--- config.mk ---
export PLATFORM = asap7
export DESIGN_NAME = tx_arbiter
export DESIGN_NICKNAME = d
export VERILOG_FILES = /design/src/rtl/tx_arbiter.sv
export SDC_FILE = /design/constraint.sdc
export NUM_CORES = 1
export LEC_CHECK = 0
export BUFFER_PORTS_ARGS = -buffer_cell BUFx4_ASAP7_75t_R
export CORE_ASPECT_RATIO = 1.5
export CORE_MARGIN = 1
export CORE_UTILIZATION = 49
export CORNER = BC
export DETAILED_ROUTE_END_ITERATION = 8
export HOLD_SLACK_MARGIN = 5.0
export PLACE_DENSITY = 0.79
export SLEW_MARGIN = 20
export SYNTH_ARGS = -nofsm -noshare
export SYNTH_HDL_FRONTEND = slang
export SYNTH_SLANG_ARGS = --single-unit
--- constraint.sdc ---
# times in ps, capacitances in fF
create_clock -name clk -period 152 [get_ports clk]
set_input_delay 30.4 -clock clk [delete_from_list [all_inputs] [get_ports clk]]
set_output_delay 30.4 -clock clk [all_outputs]
set_load 0.5 [all_outputs]
--- src/rtl/tx_arbiter.sv ---
// Two-requester round-robin arbiter feeding a byte-serial transmitter.
// Each grant launches one frame, followed by an enforced idle gap.
module tx_arbiter #(
  parameter int FRAME_CYCLES = 30,
  parameter int GAP_CYCLES   = 2
) (
  input  logic       clk,
  input  logic       rst_n,
  input  logic       req0,
  input  logic [7:0] data0,
  input  logic       req1,
  input  logic [7:0] data1,
  output logic       ack0,
  output logic       ack1,
  output logic       tx_start,
  output logic [7:0] tx_data,
  output logic       busy,
  output logic       grant_id
);

  localparam logic [1:0] IDLE  = 2'd0;
  localparam logic [1:0] FRAME = 2'd1;
  localparam logic [1:0] GAP   = 2'd2;

  localparam logic [7:0] FRAME_LOAD = 8'(FRAME_CYCLES - 1);
  localparam logic [7:0] GAP_LOAD   = (GAP_CYCLES == 0) ? 8'd0 : 8'(GAP_CYCLES - 1);

  logic [1:0] state;
  logic [7:0] cnt;
  logic       last;
  logic       pick;

  // On a tie the requester that did not win last time goes first.
  always_comb begin
    pick = req1;
    if (req0 && req1) pick = ~last;
  end

  always_ff @(posedge clk or negedge rst_n) begin
    if (!rst_n) begin
      state    <= IDLE;
      cnt      <= 8'd0;
      last     <= 1'b1;
      ack0     <= 1'b0;
      ack1     <= 1'b0;
      tx_start <= 1'b0;
      tx_data  <= 8'h00;
      busy     <= 1'b0;
      grant_id <= 1'b0;
    end else begin
      ack0     <= 1'b0;
      ack1     <= 1'b0;
      tx_start <= 1'b0;
      case (state)
        IDLE: begin
          if (req0 || req1) begin
            ack0     <= ~pick;
            ack1     <= pick;
            tx_start <= 1'b1;
            tx_data  <= pick ? data1 : data0;
            grant_id <= pick;
            last     <= pick;
            cnt      <= FRAME_LOAD;
            state    <= FRAME;
            busy     <= 1'b1;
          end
        end
        FRAME: begin
          if (cnt == 8'd0) begin
            if (GAP_CYCLES == 0) begin
              state <= IDLE;
              busy  <= 1'b0;
            end else begin
              state <= GAP;
              cnt   <= GAP_LOAD;
            end
          end else begin
            cnt <= cnt - 8'd1;
          end
        end
        GAP: begin
          // Expiry edge only returns to IDLE; arbitration waits one more edge.
          if (cnt == 8'd0) begin
            state <= IDLE;
            busy  <= 1'b0;
          end else begin
            cnt <= cnt - 8'd1;
          end
        end
        default: begin
          state <= IDLE;
          busy  <= 1'b0;
        end
      endcase
    end
  end

endmodule
==> impl_metrics.json, run 1 <==
{
  "status": "finished, violations left",
  "violations": "setup timing",
  "die_height_um": 9.69,
  "r2r_end": "cnt[6]",
  "dr_total_vias": 1642,
  "ys_ff_latch": 24,
  "cpPeakStageDelay_ps": 48,
  "port_buffers": 32,
  "yosysMostFrequentCell": "INVx1",
  "cts_inserted_buffers": 3,
  "postSynthAreaPerCell_um2": 0.144,
  "grt_use_total_pct": 7.90,
  "worst_pin_slew_ps": 56.3,
  "drcViolationCount": 0,
  "die_x_um": 7.13,
  "cts_root_buf": "BUFx2",
  "first_iter_violations": 45,
  "cp.required_ps": 176,
  "max_freq_mhz": 6060,
  "arrival_ps": 189,
  "synth_top_area_share_pct": 47.1,
  "cap_violations": 0,
  "fill_cells": 201,
  "wire_per_inst_um": 1.54,
  "synth_warnings": 1,
  "synth_area_leaders": "DFFASRHQNx1 47%, AO21x1 7.2%, INVx1 5.7%",
  "place_congestion": 0.531,
  "synthArstFlopShare_pct": 100,
  "endpoint": "cnt[6]",
  "cts_sinks": 24,
  "wl_um": 430,
  "antenna_left": 0,
  "synth_cells": 134,
  "cp-startpoint": "cnt[7]",
  "cts_tree": "built",
  "p_leak_nw": 17.8,
  "area_growth_pct": 46.9,
  "hold_viol_final": 0,
  "r2r_cells": 4,
  "r2r_start": "cnt[7]",
  "drv_slew": 0,
  "yosysTopAreaCell": "DFFASRHQNx1",
  "row_count": 28,
  "post-dp-hpwl_um": 339,
  "criticalPathCategory": "flop to flop",
  "grt-ovfl-total": 0,
  "synthesis.area_um2": 19.3,
  "initial_core_util_pct": 50.4,
  "drive_above_1_share_pct": 46.4,
  "core_area_um2": 38.4,
  "r2r_setup_slack_ps": -13,
  "clk_latency_ps": 37,
  "die_area_um2": 69.1,
  "synthTopCellsByCount": "25 x INVx1, 24 x DFFASRHQNx1, 16 x AO21x1",
  "hold_slack_ps": 14.7,
  "path_max_fanout": 6,
  "worstSetupEndpointType": "flop",
  "setup_tns_ps": -116,
  "ir_drop_mv": 6.46,
  "ys_types": 27,
  "fin_skew_ps": 3.84,
  "diodes": 0,
  "grt_pass1_vias": 1629,
  "dr.pass1.iters": 2,
  "fin_crit_sh_pct": 109,
  "fin_crit_ps": 165,
  "viasPerCell": 5.86,
  "grt_max_degree": 25,
  "seq_area_frac_synth_pct": 47.1,
  "hold_path_class": "input port to asynchronous set/reset pin",
  "cts.reportedPaths.clkPinSlew_ps": 31,
  "num-nets-final": 245,
  "crit_chain": "AND4x2 > AO211x2 > AND2x2 > AO221x2",
  "grt_pass1_wl_um": 703,
  "power_density_nw_per_um2": 12500,
  "rsz0062_at_grt": "true",
  "slowest_stage": "DFFASRHQNx1",
  "cts.path.max_buffers": 2,
  "synthFlopType": "DFFASRHQNx1",
  "cts.htree.levels": 1,
  "startpoint_type": "flop",
  "slew_headroom_pct": 82.4,
  "setup_viol": 14,
  "io_pins": 33,
  "worst_slack_ps": -13.1
}
report_power, final:
group,total [mW],switching (mW),internal [mW]
registers,0.181,0.00413,0.177
logic,0.0680,0.0267,0.0413
clock network,0.106,0.0754,0.0310
layout make-up:
cell class | count | area [um2] | share of cell area, %
inverters | 26 | 1.20 | 4.21
multi-input cells | 78 | 8.57 | 30.2
well taps | 56 | 1.63 | 5.75
flip-flops and latches | 24 | 9.10 | 32.0
tie cells | 24 | 1.05 | 3.70
repair buffers | 68 | 6.56 | 23.1
clock inverters | 1 | 0.0729 | 0.257
clock buffers | 3 | 0.219 | 0.770
through the flow:
step                area, um2  setup WS (ps)  utilization, %  power, mW  std cells
finish                   28.4          -13.1            74.0      0.356        280
global route             28.4          -15.5            74.0      0.369        280
CTS                      28.1          -10.9            73.3      0.357        278
detailed placement       27.0          -8.34            70.3      0.253        265
floorplan                20.5          -19.7               -      0.215        157
global placement         27.0          -6.12            70.3      0.253        265
logic make-up (layout without fill, tap and decap cells):
| group | Yosys count | count (layout) | share of synthesized area [%] |
|---|---|---|---|
| xor gates and xnor gates | 1 | 1 | 0.830 |
| AOI/OAI and AO/OA | 51 | 51 | 30.8 |
| buffers and inverters | 31 | 98 | 8.75 |
| and+or+nand+nor | 26 | 26 | 12.3 |
| other | 1 | 24 | 0.226 |
| DFF | 24 | 24 | 47.1 |
worst max-delay path: cells and delay by family (launching register included):
kind	cells	cell delay (ps)
AOI/OAI and AO/OA	2	54
and+or+nand+nor	2	48
DFF	1	48
how the worst min path moves through the flow:
| stage | start | endpoint | slack (ps) | cells past startpoint |
|---|---|---|---|---|
| 6_report | rst_n | tx_data[3] | 15 | 3 |
| 5_1_grt | rst_n | tx_data[3] | 13 | 3 |
| 4_1_cts | rst_n | tx_data[2] | 7 | 2 |
| 3_5_place_dp | rst_n | tx_data[2] | 39 | 1 |
| 3_3_place_gp | rst_n | tx_data[2] | 39 | 1 |
| 2_1_floorplan | rst_n | last | 5 | 0 |
cell usage in the layout, fill, tap and decap left out, drive strengths merged:
master	n
AND2	4
AND3	3
AND4	4
AO21	16
AO211	2
AO22	2
AO221	3
AO32	5
AO33	1
AOI21	1
AOI211	1
AOI22	4
BUF	71
DFFASRHQN	24
INV	27
NAND2	12
NOR2	2
OA21	8
OA211	6
OAI21	2
OR3	1
TIEHI	24
XOR2	1
state kept, by name, indices dropped and copies added, names as in the netlist:
register	cells
cnt	8
tx_data	8
state	2
ack0	1
ack1	1
busy	1
grant_id	1
last	1
tx_start	1
metal layers:
metal  global-route usage (%)  vias up  wire length, um
M7                          0        -                0
M4                       1.58       27               36
M5                       4.60        2               29
M3                       17.8      111              240
M2                       13.9      880              124
M1                          -      622                -
M6                          0        0                0
what timing repair did:
item	CTS	global route
setup endpoints to repair	15	18
pin swaps	6	11
hold buffers	1	1
endpoints found under the hold margin	24	4
resized for setup	0	3
setup buffers	8	1
Note: power is estimated with default switching activity, not from simulation.
==> run 2: changes to the inputs <==
- BUFFER_PORTS_ARGS: -buffer_cell BUFx4_ASAP7_75t_R -> -buffer_cell BUFx2_ASAP7_75t_R
==> impl_metrics.json, run 2 (synthesis results as in run 1) <==
{
  "status": "finished, violations left",
  "violations": "setup timing",
  "viasPerCell": 5.74,
  "finalInstanceArea_um2": 28.0,
  "hold_viol_final": 0,
  "core_area_um2": 38.4,
  "cpPeakStageDelay_ps": 52,
  "die_x_um": 7.13,
  "grt-ovfl-total": 0,
  "fin_skew_ps": 3.33,
  "drcViolationCount": 0,
  "first_iter_violations": 29,
  "cts_sinks": 24,
  "instances_no_fill": 281,
  "max_freq_mhz": 6010,
  "area_growth_pct": 44.6,
  "wl_m2_um": 128,
  "diodes": 0,
  "cp.required_ps": 176,
  "fin_crit_sh_pct": 109,
  "worst_pin_slew_ps": 53.7,
  "hold_slack_ps": 6.04,
  "antenna_left": 0,
  "cp_num_buf_inv": 0,
  "ir_drop_mv": 6.34,
  "grt_pass1_vias": 1620,
  "worst_slack_ps": -14.4,
  "rsz0062_at_grt": "true",
  "startpoint_type": "flop",
  "crit_chain": "AND4x2 > AO211x2 > AND2x2 > AO221x2",
  "slew_headroom_pct": 83.2,
  "die_height_um": 9.69,
  "wl_m4_um": 31,
  "wl_um": 453,
  "wire_per_inst_um": 1.61,
  "cts_root_buf": "BUFx2",
  "fin_crit_ps": 166,
  "fill_cells": 210,
  "cap_violations": 0,
  "cts_tree": "built",
  "hold_path_class": "input port to asynchronous set/reset pin",
  "slowest_stage": "DFFASRHQNx1",
  "dr_total_vias": 1613,
  "dp_slack_ps": -12.1,
  "grt.busiest_layer": "M3",
  "drive_above_1_share_pct": 49.3,
  "port_buffers": 32,
  "power_mw": 0.350,
  "num-nets-final": 246,
  "die_area_um2": 69.1,
  "grt_use_total_pct": 8.12,
  "use_m2_pct": 13.6,
  "grt_max_degree": 16,
  "power_density_nw_per_um2": 12500,
  "top_regs": "cnt: 8 flops, tx_data: 8 flops, state: 2 flops",
  "initial_core_util_pct": 50.4,
  "worstSetupEndpointType": "flop",
  "routed-wl-m3_um": 274,
  "place_area_um2": 26.0,
  "place_congestion": 0.525,
  "critPathTopFamily": "compound AO/OA/AOI/OAI gates",
  "cts_inserted_buffers": 3,
  "clk_latency_ps": 36,
  "cts.htree.levels": 1,
  "setup_viol": 19,
  "layout_common_cells": "39 x BUFx2, 28 x BUFx3, 24 x INVx1, 24 x DFFASRHQNx1, 24 x TIEHIx1",
  "path_max_fanout": 7,
  "post-dp-hpwl_um": 354,
  "cts.path.max_buffers": 2,
  "row_count": 28,
  "drv_slew": 0,
  "criticalPathCategory": "flop to flop",
  "io_pins": 33,
  "grt_pass1_wl_um": 723,
  "cts.reportedPaths.clkPinSlew_ps": 32,
  "final_common_cell": "BUFx2",
  "dr.pass1.iters": 3,
  "arrival_ps": 191,
  "dp.cells": 264,
  "use_m3_pct": 20.1,
  "m4_usage_pct": 1.64,
  "p_leak_nw": 17.3
}
-- run 2: cell types whose count changed in the layout (fill, tap and decap cells not counted), moves of 2 or more --
cell / previous run / this run
BUFx2: 5 / 39
BUFx4: 32 / 0
NAND2x1: 11 / 7
NAND2x2: 1 / 5
BUFx3: 31 / 28
BUFx6f: 3 / 5
-- run 2: worst paths after layout --
path                               start         end  slack (ps)  cells after the start
worst max register to register    cnt[0]      cnt[6]         -14                      4
max in group asynchronous          rst_n      cnt[0]         110                      4
worst min-delay path               rst_n        last           6                      3
worst min register to register  grant_id    grant_id          49                      2
min in group clk                data1[0]  tx_data[0]          14                      3
worst max-delay path              cnt[0]      cnt[6]         -14                      4
-- run 2: layer usage --
| layer | share of wire (%) | vias up |
|---|---|---|
| M1 | - | 624 |
| M2 | 28 | 883 |
| M3 | 60 | 84 |
| M4 | 6.8 | 22 |
| M5 | 4.4 | 0 |
| M6 | 0 | 0 |
| M7 | 0 | - |
-- run 2: what timing repair did --
action                                  4_1_cts  5_1_grt
hold endpoints to repair                      9        0
resized for setup                             7        7
hold buffers                                  3        0
cloned                                        1        0
pin swaps                                     7        8
setup buffers                                 8        1
endpoints found under the setup margin       21       21
-- run 2: per-stage QoR --
stage / util (%) / TNS [ps]
3_3_place_gp: 67.7 / -133
6_report: 72.9 / -134
2_1_floorplan: - / -94.0
3_5_place_dp: 67.7 / -191
4_1_cts: 71.7 / -86.8
5_1_grt: 72.9 / -197
-- run 2: final cells by class --
| class | count | area [um2] | area share, % |
|---|---|---|---|
| timing repair buffer | 69 | 5.80 | 20.8 |
| tap | 56 | 1.63 | 5.84 |
| sequential | 24 | 9.10 | 32.5 |
| clock buffer | 3 | 0.219 | 0.782 |
| clock inverter | 1 | 0.0729 | 0.261 |
| tie | 24 | 1.05 | 3.75 |
| inverter | 26 | 1.20 | 4.28 |
| multi-input combinational | 78 | 8.89 | 31.8 |
-- run 2: power by group --
part	switching, mW	internal (mW)
Combinational	0.0279	0.0325
Clock	0.0756	0.0310
Sequential	0.00555	0.177
Total	0.109	0.241
-- run 2: worst register-to-register path: stages (launching register included) --
cell,delay [ps]
DFFASRHQNx1,52
AND4x2,32
AO211x2,30
AND2x2,17
AO221x2,23
==> run 3: changes to the inputs <==
- CAP_MARGIN: unset -> 5
- CORE_UTILIZATION: 49 -> 45
- PLACE_DENSITY: 0.79 -> 0.74
==> impl_metrics.json, run 3 (synthesis results as in run 1) <==
{
  "violations": "setup timing",
  "finish.utilization_pct": 66.7,
  "p_int_mw": 0.238,
  "grt_pass1_vias": 1629,
  "power.switching_mw": 0.108,
  "io_pins": 33,
  "first_iter_violations": 46,
  "area_growth_pct": 43.0,
  "cp_num_buf_inv": 0,
  "cpPeakStageDelay_ps": 52,
  "cp.required_ps": 176,
  "drv_slew": 0,
  "wire_per_inst_um": 1.57,
  "power_mw": 0.346,
  "fin_crit_sh_pct": 108,
  "startpoint_type": "flop",
  "dr.pass1.iters": 3,
  "place_congestion": 0.514,
  "cts_sinks": 24,
  "diodes": 0,
  "critPathTopFamily": "flip-flops",
  "max_freq_mhz": 6110,
  "p_leak_nw": 16.8,
  "cts_inserted_buffers": 3,
  "cts.htree.levels": 1,
  "final_common_cell": "BUFx2",
  "die_height_um": 10.0,
  "core_area_um2": 41.4,
  "slowest_stage": "DFFASRHQNx1",
  "die_area_um2": 73.7,
  "post-dp-hpwl_um": 352,
  "layout_common_cells": "36 x BUFx2, 32 x BUFx3, 24 x DFFASRHQNx1, 24 x TIEHIx1, 23 x INVx1",
  "worst_slack_ps": -11.6,
  "cap_violations": 0,
  "wl_m2_um": 126,
  "clk_latency_ps": 37,
  "hold_viol_final": 0,
  "criticalPathCategory": "flop to flop",
  "rsz0062_at_grt": "true",
  "grt_use_total_pct": 7.74,
  "fin_skew_ps": 2.99,
  "path_max_fanout": 6,
  "cts_root_buf": "BUFx2",
  "pwr-share-comb_pct": 16.3,
  "dr_total_vias": 1617,
  "row_count": 29,
  "initial_core_util_pct": 46.7,
  "worstSetupEndpointType": "flop",
  "fin_crit_ps": 164,
  "viasPerCell": 5.73,
  "port_buffers": 32,
  "cts_tree": "built",
  "worst_pin_slew_ps": 76.6,
  "setup_viol": 11,
  "die_x_um": 7.35,
  "num-nets-final": 245,
  "sw_frac_of_total_pct": 31.3,
  "wl_um": 442,
  "cts.path.max_buffers": 2,
  "grt_pass1_wl_um": 716,
  "ir_drop_mv": 5.84,
  "cts.reportedPaths.clkPinSlew_ps": 31,
  "power_density_nw_per_um2": 12500,
  "status": "finished, violations left",
  "arrival_ps": 188,
  "grt_max_degree": 25,
  "antenna_left": 0,
  "power_frac_seq_pct": 52.4,
  "clockPowerShare_pct": 31.3,
  "routed-wl-m3_um": 260,
  "drive_above_1_share_pct": 47.8,
  "grt-ovfl-total": 0,
  "slew_headroom_pct": 76.0,
  "drcViolationCount": 0,
  "crit_chain": "AND4x2 > AO211x2 > AND3x1 > AO221x2",
  "hold_path_class": "input port to asynchronous set/reset pin",
  "hold_slack_ps": 10.3,
  "top_regs": "cnt: 8 flops, tx_data: 8 flops, state: 2 flops",
  "wl_m4_um": 31
}
==> run 3: cell count changes in the layout (fill, tap and decap cells not counted) <==
cell and change:
BUFx3 +4, BUFx6f -2, INVx2 +1, NAND2x2 -4, BUFx2 -3, INVx1 -1
NAND2x1 +4
==> run 3: per-layer routing <==
metal	vias to the layer above	global-route usage [%]	share of wire, %
M1	622	-	-
M2	897	13.3	29
M3	75	19.0	59
M4	23	1.71	7.0
M5	0	2.83	5.2
M6	0	0	0
M7	-	0	0
==> run 3: repair_timing <==
action                     CTS  global route
resized for setup            5             3
setup buffers                6             4
setup endpoints to repair   16            19
pin swaps                    4             7
hold buffers                 1             0
hold endpoints to repair    23             0
==> run 3: layout make-up <==
cell class	count	area, um2
Multi-Input combinational cell	78	8.66
Sequential cell	24	9.10
Tap cell	58	1.69
Tie cell	24	1.05
Timing Repair Buffer	68	5.64
Fill cell	224	13.8
Clock buffer	3	0.219
Inverter	26	1.21
Clock inverter	1	0.0729
==> run 3: final timing paths <==
kind / start / end / slack (ps) / cells after the start
max in group asynchronous: rst_n / last / 103 / 2
hold / removal: rst_n / tx_data[7] / 10 / 2
hold reg to reg: grant_id / grant_id / 48 / 2
setup / recovery: cnt[1] / cnt[5] / -12 / 4
min in group clk: data1[6] / tx_data[6] / 15 / 3
setup reg to reg: cnt[1] / cnt[5] / -12 / 4
==> run 3: worst reg2reg max path, stage delays in order (launching register included) <==
cell and delay [ps]:
DFFASRHQNx1 52, AND4x2 32, AO211x2 30, AND3x1 20, AO221x2 17
==> run 3: stage by stage <==
stage / setup slack [ps] / setup TNS, ps / instance area [um2] / std cells
4_1_cts: -10.1 / -94.1 / 27.2 / 278
3_5_place_dp: -7.40 / -53.1 / 26.1 / 267
6_report: -11.6 / -103 / 27.6 / 282
2_1_floorplan: -19.7 / -94.0 / 20.5 / 157
5_1_grt: -14.9 / -138 / 27.6 / 282
3_3_place_gp: -6.48 / -40.0 / 26.1 / 267
==> run 3: power by group through the flow <==
stage	clock [mW]	sequential (mW)	combinational (mW)
after floorplan	0	0.186	0.0282
after global placement	0	0.187	0.0545
after detailed placement	0	0.187	0.0554
after CTS	0.108	0.182	0.0563
after global routing	0.114	0.182	0.0597
final	0.108	0.181	0.0564
